$ cat config.mk
export PLATFORM = asap7
export DESIGN_NAME = mips_divider_flat
export DESIGN_NICKNAME = d
export VERILOG_FILES = /design/src/rtl/mips_divider_if.sv /design/src/rtl/mips_divider.sv /design/src/flat_wrapper.sv
export SDC_FILE = /design/constraint.sdc
export NUM_CORES = 1
export LEC_CHECK = 0
export BUFFER_PORTS_ARGS = -buffer_cell BUFx4_ASAP7_75t_R
export CORE_ASPECT_RATIO = 0.5
export CORE_MARGIN = 1
export CORE_UTILIZATION = 45
export CORNER = WC
export CTS_CLUSTER_SIZE = 14
export DETAILED_ROUTE_END_ITERATION = 7
export HOLD_SLACK_MARGIN = 15.0
export PLACE_DENSITY = 0.62
export SLEW_MARGIN = 15
export SYNTH_ARGS = -nofsm -noshare
export SYNTH_HDL_FRONTEND = slang
export SYNTH_SLANG_ARGS = --single-unit
$ cat constraint.sdc
# times in ps, capacitances in fF
create_clock -name clk -period 880 [get_ports clk]
set_clock_uncertainty 15 [all_clocks]
set_input_delay 44 -clock clk [delete_from_list [all_inputs] [get_ports clk]]
set_output_delay 44 -clock clk [all_outputs]
set_load 2 [all_outputs]
$ cat src/rtl/mips_divider_if.sv
// Request/response bundle for mips_divider. The requester drives the operands
// and the start strobe; the divider returns status and results.
interface mips_divider_if #(
   parameter int WIDTH = 32
);
   logic             start;
   logic             signdiv;
   logic [WIDTH-1:0] a;
   logic [WIDTH-1:0] b;
   logic             busy;
   logic             done;
   logic [WIDTH-1:0] q;
   logic [WIDTH-1:0] r;
   logic             div0;

   modport master (
      output start, signdiv, a, b,
      input  busy, done, q, r, div0
   );

   modport slave (
      input  start, signdiv, a, b,
      output busy, done, q, r, div0
   );
endinterface

$ cat src/rtl/mips_divider.sv
// Multi-cycle MIPS-style divider (DIV/DIVU/MOD/MODU). Restoring division on
// operand magnitudes, one quotient bit per cycle, followed by a sign-fix cycle.
// A zero divisor bypasses the datapath and reports div0 straight away.
module mips_divider #(
   parameter int WIDTH = 32
) (
   input  logic          clk,
   input  logic          rst_n,
   mips_divider_if.slave bus
);

   localparam int CNT_W = (WIDTH > 1) ? $clog2(WIDTH) : 1;

   typedef enum logic [1:0] {
      IDLE,
      CALC,
      FIX,
      DONE
   } state_t;

   state_t           state_q;
   logic [WIDTH:0]   rem_q;      // partial remainder, one bit wider than the divisor
   logic [WIDTH-1:0] quo_q;      // dividend bits shift out, quotient bits shift in
   logic [WIDTH-1:0] dvsr_q;     // divisor magnitude
   logic [CNT_W-1:0] cnt_q;      // quotient bits produced so far
   logic             neg_a_q;    // remainder takes the dividend's sign
   logic             neg_q_q;    // quotient negative when operand signs differ
   logic             busy_q;
   logic             done_q;
   logic             div0_q;
   logic [WIDTH-1:0] q_q;
   logic [WIDTH-1:0] r_q;

   logic [WIDTH:0]   shift_d;
   logic [WIDTH+1:0] diff_d;
   logic [WIDTH-1:0] mag_a_d;
   logic [WIDTH-1:0] mag_b_d;
   logic [WIDTH-1:0] q_fix_d;
   logic [WIDTH-1:0] r_fix_d;
   logic             accept_d;

   // Trial subtraction, operand magnitudes and sign-corrected results.
   // NOTE: every signal is assigned on every path through this block, so no latch is inferred.
   always_comb begin
      shift_d  = {rem_q[WIDTH-1:0], quo_q[WIDTH-1]};
      diff_d   = {1'b0, shift_d} - {2'b00, dvsr_q};
      mag_a_d  = (bus.signdiv && bus.a[WIDTH-1]) ? -bus.a : bus.a;
      mag_b_d  = (bus.signdiv && bus.b[WIDTH-1]) ? -bus.b : bus.b;
      q_fix_d  = neg_q_q ? -quo_q : quo_q;
      r_fix_d  = neg_a_q ? -rem_q[WIDTH-1:0] : rem_q[WIDTH-1:0];
      accept_d = bus.start && ((state_q == IDLE) || (state_q == DONE));
   end

   // Control FSM and datapath registers, including the registered outputs.
   // NOTE: sequential state uses non-blocking assignments so every register samples pre-edge values.
   always_ff @(posedge clk or negedge rst_n) begin
      if (!rst_n) begin
         state_q <= IDLE;
         rem_q   <= '0;
         quo_q   <= '0;
         dvsr_q  <= '0;
         cnt_q   <= '0;
         neg_a_q <= 1'b0;
         neg_q_q <= 1'b0;
         busy_q  <= 1'b0;
         done_q  <= 1'b0;
         div0_q  <= 1'b0;
         q_q     <= '0;
         r_q     <= '0;
      end else begin
         case (state_q)
            IDLE, DONE: begin
               state_q <= IDLE;
               busy_q  <= 1'b0;
               done_q  <= 1'b0;
               if (accept_d) begin
                  div0_q  <= 1'b0;
                  quo_q   <= mag_a_d;
                  dvsr_q  <= mag_b_d;
                  rem_q   <= '0;
                  cnt_q   <= '0;
                  neg_a_q <= bus.signdiv & bus.a[WIDTH-1];
                  neg_q_q <= bus.signdiv & (bus.a[WIDTH-1] ^ bus.b[WIDTH-1]);
                  if (bus.b == '0) begin
                     // Zero divisor: report immediately with the raw dividend.
                     state_q <= DONE;
                     done_q  <= 1'b1;
                     q_q     <= '1;
                     r_q     <= bus.a;
                     div0_q  <= 1'b1;
                  end else begin
                     state_q <= CALC;
                     busy_q  <= 1'b1;
                  end
               end
            end
            CALC: begin
               if (!diff_d[WIDTH+1]) begin
                  rem_q <= diff_d[WIDTH:0];
                  quo_q <= {quo_q[WIDTH-2:0], 1'b1};
               end else begin
                  rem_q <= shift_d;
                  quo_q <= {quo_q[WIDTH-2:0], 1'b0};
               end
               if (cnt_q == CNT_W'(WIDTH - 1)) begin
                  state_q <= FIX;
               end else begin
                  cnt_q <= cnt_q + 1'b1;
               end
            end
            FIX: begin
               q_q     <= q_fix_d;
               r_q     <= r_fix_d;
               state_q <= DONE;
               busy_q  <= 1'b0;
               done_q  <= 1'b1;
            end
            default: state_q <= IDLE;
         endcase
      end
   end

   assign bus.busy = busy_q;
   assign bus.done = done_q;
   assign bus.div0 = div0_q;
   assign bus.q    = q_q;
   assign bus.r    = r_q;

endmodule

$ cat src/flat_wrapper.sv
// flat-port wrapper written by rule: the top's interface ports become plain ports
module mips_divider_flat 
#(
   parameter int WIDTH = 32
)
  (clk, rst_n, bus_start, bus_signdiv, bus_a, bus_b, bus_busy, bus_done, bus_q, bus_r, bus_div0);
  mips_divider_if #(.WIDTH(WIDTH)) bus_i ();
  input  logic clk;
  input  logic rst_n;
  input wire logic [$bits(bus_i.start)-1:0] bus_start;
  input wire logic [$bits(bus_i.signdiv)-1:0] bus_signdiv;
  input wire logic [$bits(bus_i.a)-1:0] bus_a;
  input wire logic [$bits(bus_i.b)-1:0] bus_b;
  output wire logic [$bits(bus_i.busy)-1:0] bus_busy;
  output wire logic [$bits(bus_i.done)-1:0] bus_done;
  output wire logic [$bits(bus_i.q)-1:0] bus_q;
  output wire logic [$bits(bus_i.r)-1:0] bus_r;
  output wire logic [$bits(bus_i.div0)-1:0] bus_div0;
  assign bus_i.start = bus_start;
  assign bus_i.signdiv = bus_signdiv;
  assign bus_i.a = bus_a;
  assign bus_i.b = bus_b;
  assign bus_busy = bus_i.busy;
  assign bus_done = bus_i.done;
  assign bus_q = bus_i.q;
  assign bus_r = bus_i.r;
  assign bus_div0 = bus_i.div0;
  mips_divider #(.WIDTH(WIDTH)) u_core (.clk(clk), .rst_n(rst_n), .bus(bus_i));
endmodule
# [Yosys cells after proc, flatten, opt, wreduce, memory -nomap -nowiden]
# Index checks and enable logic that the tools add are counted.
[op_classes] addsub=6 eq_ne=8 n_mux=29 n_bitwise=3 n_reduce_logical=13
[op_table] operator="$mux 32" count=11
[op_table] operator="$pmux 32 s2" count=4
[op_table] operator="$neg 32->32" count=4
[op_table] operator="$sub 33x32->34" count=1
[op_table] operator="$logic_not 32->1" count=1
[op_table] operator="$mux 5" count=2
[op_table] operator="$pmux 5 s2" count=1
[op_table] operator="$mux 2" count=3
[op_table] operator="$ne 2x1->1 const B" count=3
[op_table] operator="$pmux 2 s3" count=1
[op_table] operator="$reduce_and 3->1" count=2
[op_table] operator="$add 5x1->5 const B" count=1
[op_table] operator="$eq 5x5->1 const B" count=1
[op_table] operator="$mux 1" count=5
[op_table] operator="$eq 2x2->1 const B" count=2
[op_table] operator="$pmux 1 s2" count=2
[op_table] operator="$reduce_and 2->1" count=2
[op_table] operator="$reduce_bool 2->1" count=2
[op_table] operator="$logic_and 1x1->1" count=3
[op_table] operator="$and 1x1->1" count=2
[op_table] operator="$eq 2x1->1 const B" count=1
[op_table] operator="$logic_not 2->1" count=1
[op_table] operator="$ne 2x2->1 const B" count=1
[op_table] operator="$reduce_or 2->1" count=1
[op_table] operator="2 further kinds" count=2
[totals] regBits=172 input_bits=68 out_inout_bits=67 wordCells=71

# [Longest topological paths before layout]
# Gate-level depths: netlist of run 1.
[depth] ltp_word=5 depth_mapped=14

# [Worst setup path after synthesis of run 1]
# Ideal clock, no wire load.
[synth_timing] path_kind="in2reg" start="input bus_b[4]" end="register u_core.r_q[23] (netlist: u_core.bus.r[23])" t_arrival_ps=774.6 t_required_ps=829.4 slack_ps=54.9 stages=12 cell_sequence="OR5x2 OR4x2 OR4x2 OR4x2 OR3x2 OR4x1 BUFx6f OR4x2 INVx2 MAJx3 BUFx6f OA222x2"
[synth_via] elab_chain_cells=3
[synth_rtl] element="from (decl)" line="flat_wrapper.sv:13" source="input wire logic [$bits(bus_i.b)-1:0] bus_b;"
[synth_rtl] element="$logic_not 32->1" line="mips_divider.sv:84" source="if (bus.b == '0) begin"
[synth_rtl] element="$ne 2x1->1 (no line)"
[synth_rtl] element="$reduce_and 3->1 (no line)"
[synth_rtl] element="to (signal assigned)" line="mips_divider.sv:89" source="r_q <= bus.a;"
[synth_rtl] element="to (signal assigned)" line="mips_divider.sv:113" source="r_q <= r_fix_d;"
[synth_rtl] element="to (decl)" line="mips_divider.sv:32" source="logic [WIDTH-1:0] r_q;"
# Every way passes these cells.
# A chain may end at the register's enable or synchronous reset.

# [Final worst setup path of run 1]
[layout_timing] start="input bus_b[3]" end="register u_core.r_q[12] (netlist: u_core.bus.r[12])"
# The elaborated chain is that of the path after synthesis.

==> metrics.md, run 1 <==
| Metric | Value |
|---|---|
| Placed Cells | around 1,800 |
| Clk network pwr share | about an eighth |
| Total power | approximately 1500 µW |
| Reg2reg end | u_core.rem_q[11] |
| Slew headroom | 25.5% |
| Dpl hpwl | ~3400 µm |
| # IOs | roughly 140 |
| Root Buffer | BUFx8 |
| Top-count cell post-synth | DFFASRHQNx1 |
| Initial DRT Pass Iterations | 5 |
| Synth cell types | 44 |
| Total of max-cap violations | 0 |
| Int Pwr | around 930 µW |
| DR WL/cell | between 2 and 2.5 µm |
| R2R cell count | 10 |
| Gate power share | between 50% and 60% |
| Mapped Avg Cell Area | 0.140 µm² |
| Ys async rst share | between 90% and 100% |
| Fin cells | about 1,900 |
| Synth top cells by count | 172 x DFFASRHQNx1, 154 x XNOR2x2, 123 x INVx1 |
| Flop pwr share | between 20% and 30% |
| 1st-iter DRT viols | ~320 |
| Clock Sink Count | ~170 |
| Die area | between 500 and 600 µm² |
| RSZ-0062 raised after global routing | false |
| Measured slew at the worst slew-check pin | ~240 ps |
| Worst VDD drop | 0.00253 V |
| Die Span Y | 16.8 µm |
| Routed WL | about 4500 µm |
| Warnings, synthesis | 1 |
| Clock-pin slew on the worst setup and hold paths | 20 ps |
| Share of layout cells above drive strength 1 | 45.0% |
| Cell Rows | 54 |
| Layout Area Growth over Synthesis | 18.7% |
| # fillers | between 2,000 and 2,500 |
| Seq/Total Area, Yosys | between 30% and 40% |
| Total GRT Usage | ~10% |
| Number of global-route vias before repair | approximately 14,000 |
| Skew-Pair Late Insertion Delay | approximately 120 ps |
| Final Cell Area | 233 µm² |
| Hold depth | 4 |
| Max Slew Vio Count | 0 |
| H-tree Lvls | 4 |
| Fin crit share | between 90% and 100% |
| NetSw | 614 µW |
| Yosys top cell by area | DFFASRHQNx1 |
| TritonCTS clock tree | done |
| Yosys reg bits | 172 |
| Dpl cell area | around 210 µm² |
| Top cell type's share of synthesized area | between 30% and 40% |
| Fin crit period | approximately 800 ps |
| Leakage | between 2 and 2.5 µW |
| Via count | ~15,000 |
| Vias per std cell | a little under 8 |
| Die width | 31.5 µm |
| Post-route ant nets | 0 |
| Reg2reg start | u_core.rem_q[9] |
| Mapped cell area | between 150 and 200 µm² |
| Switching Fraction | between 30% and 40% |
| Longest Clk Path Bufs | 2 |
| Most used DFF post-synth | DFFASRHQNx1 |
| RePlAce Congestion | roughly 0.58 |
| Final hold violations | 0 |
| Ant diodes | 0 |
| # setup viols final | 0 |
| Setup TNS | 0 ps |
| Total CTS buffers | 17 |
| First-pass GRT wire length | 7110 µm |
| Core Box Area | about 430 µm² |
| Congestion Overflow GR | 0 |
| Synthesized instance count | 1,402 |
| Hold wc startpoint | bus_b[0] |
| Fin nets | about 1,800 |
| IO Port Bufs | ~130 |
| WP data required | around 940 ps |
| CP endpoint kind | flop |
| Worst Path Class, Setup | primary input to flop |
| Largest net degree at the start of global routing | 75 |
| Status | completed |
| Hold Crit Class | primary input to flop |
| Setup slack, reg-to-reg | between 100 and 150 ps |
| Setup crit start kind | primary input |
| Crit path max fanout | 32 |
| Top post-synthesis cells by area | DFFASRHQNx1 33%, XNOR2x2 13%, AO21x1 5.2% |
| Peak Freq | about 1.3 GHz |
| Drc violations | 0 |
| Worst EP arrival | 856 ps |
| Hold path endpoint | u_core.dvsr_q[0] |
| Starting Density | 45.7% |
| PwrDens | 6630 nW/µm² |
==> power groups by stage <==
stage | sequential, µW | combinational (µW) | clock [µW]
finish | 420 | 920 | 202
global route | 428 | 960 | 210
CTS | 420 | 917 | 203
detailed placement | 423 | 906 | 0
global placement | 421 | 897 | 0
floorplan | 395 | 805 | 0
==> per-layer routing <==
metal	share of wire [%]	vias up	global-route usage (%)	wire [µm]
M1	-	5495	-	-
M2	40	8410	25.4	1830
M3	49	854	21.0	2230
M4	8.0	139	2.04	363
M5	2.7	0	2.10	123
M6	0	0	0	0
M7	0	-	0	0
==> sequential cells by signal, summed over array words and instances, names as in the netlist, 2 cells and up <==
register,flops
u_core.bus.q,32
u_core.bus.r,32
u_core.dvsr_q,32
u_core.quo_q,32
u_core.rem_q,32
u_core.cnt_q,5
u_core.state_q,2
==> cell usage in the layout, fill, tap and decap left out, types with 4 or more instances in the layout <==
cell         synthesis  final
OA211x2             45     45
OA21x2              77     77
AND3x1              51     51
AO221x1              7      7
TIEHIx1              1    172
OR4x1                6      6
AOI21x1             35     35
MAJx2               15     15
OR3x1               64     64
BUFx16f              0     18
OAI21x1             12     12
BUFx2               96    143
OA31x2               7      7
XNOR2x2            154    154
BUFx4                0    133
AO22x1              10     10
OA222x2             29     29
AO32x1              36     36
INVx1              123    123
AO21x1             116    114
OR4x2                4      4
AND5x1               6      6
DFFASRHQNx1        172    172
NAND2x1             70     70
AOI22x1             32     32
OR2x2               31     31
XOR2x2              30     30
NAND3x1             18     18
AND4x1              21     21
OR5x1                4      4
AND2x2              81     81
NOR2x1              18     18
AO31x2               6      6
==> worst max-delay path: stages <==
cell and delay [ps]:
BUFx2 23, BUFx4 42, OR5x2 96, OR4x2 77, OR4x2 74, OR4x2 74, OR3x2 57, OR4x1 79
OR4x2 88, INVx2 20, MAJx3 86, OA222x2 79
==> through the flow <==
step	util (%)	worst slack [ps]	hold slack [ps]
finish	54.2	81.2	19.8
global route	54.2	75.5	16.6
CTS	54.0	96.1	15.5
detailed placement	50.0	11.5	60.6
global placement	50.0	16.7	59.7
floorplan	-	54.9	0.752
==> cells by family after synthesis <==
family | Yosys count | share of synthesized area [%]
other | 1 | 0.0223
xor gates and xnor gates | 184 | 15.1
buffers and inverters | 231 | 7.33
AOI/OAI and AO/OA | 420 | 25.2
and+or+nand+nor | 377 | 18.0
DFF | 172 | 33.3
adders and majority gates | 17 | 1.18
==> area by class of cell <==
| type | count | area [µm²] | area share, % |
|---|---|---|---|
| clock inverter | 13 | 2.92 | 1.25 |
| timing repair buffer | 285 | 25.6 | 11.0 |
| tie | 172 | 7.52 | 3.23 |
| multi-input combinational | 998 | 116 | 50.0 |
| clock buffer | 19 | 5.58 | 2.40 |
| sequential | 172 | 65.2 | 28.0 |
| inverter | 124 | 5.44 | 2.34 |
| tap | 136 | 3.97 | 1.71 |
==> worst max-delay path by stage <==
| stage | cells after the start | end | slack, ps | from |
|---|---|---|---|---|
| 2_1_floorplan | 12 | u_core.bus.r[23] | 55 | bus_b[4] |
| 3_3_place_gp | 11 | u_core.bus.r[4] | 17 | bus_b[3] |
| 3_5_place_dp | 11 | u_core.bus.r[5] | 12 | bus_b[3] |
| 4_1_cts | 12 | u_core.bus.r[15] | 96 | bus_b[3] |
| 5_1_grt | 10 | u_core.rem_q[6] | 76 | u_core.rem_q[9] |
| 6_report | 12 | u_core.bus.r[12] | 81 | bus_b[3] |
==> what timing repair did <==
| item | 4_1_cts | 5_1_grt |
|---|---|---|
| setup buffers | 0 | 0 |
| hold buffers | 118 | 1 |
| endpoints found under the hold margin | 159 | 1 |
Power figures use the tool's default switching activity.
==> run 2, diff against run 1 <==
--- a/config.mk
+++ b/config.mk
@@ -13,8 +13,7 @@
 export CTS_CLUSTER_SIZE = 14
 export DETAILED_ROUTE_END_ITERATION = 7
 export HOLD_SLACK_MARGIN = 15.0
-export PLACE_DENSITY = 0.62
-export SLEW_MARGIN = 15
+export SETUP_SLACK_MARGIN = 30.0
 export SYNTH_ARGS = -nofsm -noshare
 export SYNTH_HDL_FRONTEND = slang
 export SYNTH_SLANG_ARGS = --single-unit
==> run 2 against run 1 <==
Clock power hardly changed. Combinational power is essentially flat. Register-to-register slack lost 3 ps. Largest cell class unchanged.
==> metrics.md, run 2 (synthesized netlist as in run 1, its figures left out) <==
| Metric | Value |
|---|---|
| Worst Path Class, Setup | primary input to flop |
| RSZ-0062 raised after global routing | false |
| Routed WL | 4580 µm (+0.77%) |
| Total CTS buffers | 17 (unchanged) |
| Worst EP arrival | 860 ps (+4 ps) |
| Worst VDD drop | 0.00228 V (-9.9%) |
| Total of max-cap violations | 0 (unchanged) |
| Initial DRT Pass Iterations | 4 (-1) |
| Root Buffer | BUFx8 |
| Die width | 31.5 µm (unchanged) |
| Drc violations | 0 (unchanged) |
| Hold WS | 18.5 ps (-1.37 ps) |
| H-tree Lvls | 4 (unchanged) |
| Critical-path top delay cell | OR5x2 |
| RePlAce Congestion | 0.577 (-0.29%) |
| Post-route ant nets | 0 (unchanged) |
| Final hold violations | 0 (unchanged) |
| Core Box Area | 429 µm² (unchanged) |
| M4 wire len | 410 µm (+13%) |
| Setup TNS | 0 ps (unchanged) |
| CP startpoint | bus_b[3] |
| Crit path largest cell delay | 93 ps (-3 ps) |
| Most frequent cells in the layout | 172 x DFFASRHQNx1, 172 x TIEHIx1, 154 x XNOR2x2, 140 x BUFx2, 133 x BUFx4 |
| Ant diodes | 0 (unchanged) |
| Crit-path cells | BUFx2 > BUFx4 > OR5x2 > OR4x2 > OR4x2 > OR4x2 > OR3x2 > OR4x1 > OR4x2 > INVx2 > MAJx3 > OA222x2 |
| Final setup margin | 76.5 ps (-4.67 ps) |
| Peak Freq | 1.24 GHz (-0.58%) |
| Slew headroom | 15.4% (-10 points) |
| Die Span Y | 16.8 µm (unchanged) |
| Reg2reg start | u_core.rem_q[9] |
| Fin nets | 1,835 (-0.22%) |
| DR WL/cell | 2.39 µm (+1.0%) |
| Fin crit period | 804 ps (+4.67 ps) |
| Die area | 528 µm² (unchanged) |
| WP data required | 937 ps (about the same) |
| Number of global-route vias before repair | 13,400 (-0.93%) |
| IO Port Bufs | 134 (unchanged) |
| Leakage | 2.31 µW (-0.69%) |
| Starting Density | 45.7% (unchanged) |
| Layout Area Growth over Synthesis | 18.1% |
| Wire length on M2 | 1810 µm (-1.1%) |
| Setup crit start kind | primary input |
| Largest net degree at the start of global routing | 75 (unchanged) |
| Share of layout cells above drive strength 1 | 44.9% (-0.15 points) |
| 1st-iter DRT viols | 421 (+34%) |
| Measured slew at the worst slew-check pin | 271 ps (+32.4 ps) |
| Via count | 14,800 (-0.33%) |
| # setup viols final | 0 (unchanged) |
| Fin crit share | 91.3% (+0.53 points) |
| Clock-pin slew on the worst setup and hold paths | 21 ps (about the same) |
| Clock Sink Count | 172 (unchanged) |
| TritonCTS clock tree | done |
| Total GRT Usage | 10.5% (+0.10 points) |
| Pre-CTS WS | -0.962 ps (-12.5 ps) |
| CP dominant cell by count | OR4x2 |
| Congestion Overflow GR | 0 (unchanged) |
| Reg2reg end | u_core.rem_q[5] |
| Status | completed |
| Crit path max fanout | 32 (unchanged) |
| R2R cell count | 10 (unchanged) |
| Cell Rows | 54 (unchanged) |
| First-pass GRT wire length | 7160 µm (+0.68%) |
| Total power | 1540 µW (+0.11%) |
| Max Slew Vio Count | 0 (unchanged) |
| M3 Routed Length | 2220 µm (-0.40%) |
| CP Capture Point | u_core.bus.r[20] |
| PwrDens | 6670 nW/µm² (+0.61%) |
| Hold Crit Class | primary input to flop |
| Longest Clk Path Bufs | 2 (unchanged) |
| CP endpoint kind | flop |
| Dpl hpwl | 3420 µm (+1.4%) |
| # IOs | 135 (unchanged) |
| Setup slack, reg-to-reg | 99 ps (-3 ps) |
| Skew-Pair Late Insertion Delay | 119 ps (+3 ps) |
| Vias per std cell | 7.76 (about the same) |
[run 2: layout make-up]
cell class | count | area, µm²
fillers | 2213 | 198
multi-input cells | 998 | 116
flip-flops and latches | 172 | 65.2
repair buffers | 281 | 24.8
tie cells | 172 | 7.52
inverters | 124 | 5.44
clock buffers | 17 | 5.31
well taps | 136 | 3.97
clock inverters | 14 | 2.81
[run 2: worst max-delay path: cells and delay by family]
kind,cells,cell delay [ps]
adders and majority gates,1,90
and+or+nand+nor,7,553
buffers and inverters,3,86
AOI/OAI and AO/OA,1,78
[run 2: worst min path at each step]
stage | from | end | slack, ps | cells after the start
floorplan | rst_n | u_core.bus.busy | 0.8 | 0
global placement | rst_n | u_core.dvsr_q[8] | 61 | 1
detailed placement | rst_n | u_core.dvsr_q[10] | 62 | 1
CTS | bus_b[3] | u_core.dvsr_q[3] | 16 | 5
global route | bus_a[26] | u_core.quo_q[26] | 15 | 5
finish | bus_b[3] | u_core.dvsr_q[3] | 18 | 5
[run 2: layer usage]
metal  part of all wire (%)  global-route usage [%]
M6                        0                       0
M7                        0                       0
M2                       40                    25.9
M5                      3.1                    2.65
M4                      9.0                    1.91
M3                       48                    20.8
[run 2: power breakdown]
group,total [µW],internal (µW),switching [µW]
Clock,204,112,91.2
Sequential,422,313,108
Combinational,918,497,419
Total,1540,923,618
[run 2: stage by stage]
step | instance area [µm²] | util [%] | std cells
2_1_floorplan | 203 | - | 1573
3_3_place_gp | 215 | 50.0 | 1765
3_5_place_dp | 215 | 50.0 | 1765
4_1_cts | 231 | 53.9 | 1914
5_1_grt | 231 | 53.9 | 1914
6_report | 231 | 53.9 | 1914
[run 2: repair_timing]
action | in CTS | in global routing
endpoints found under the hold margin | 165 | 0
setup buffers | 0 | 0
hold buffers | 118 | 0
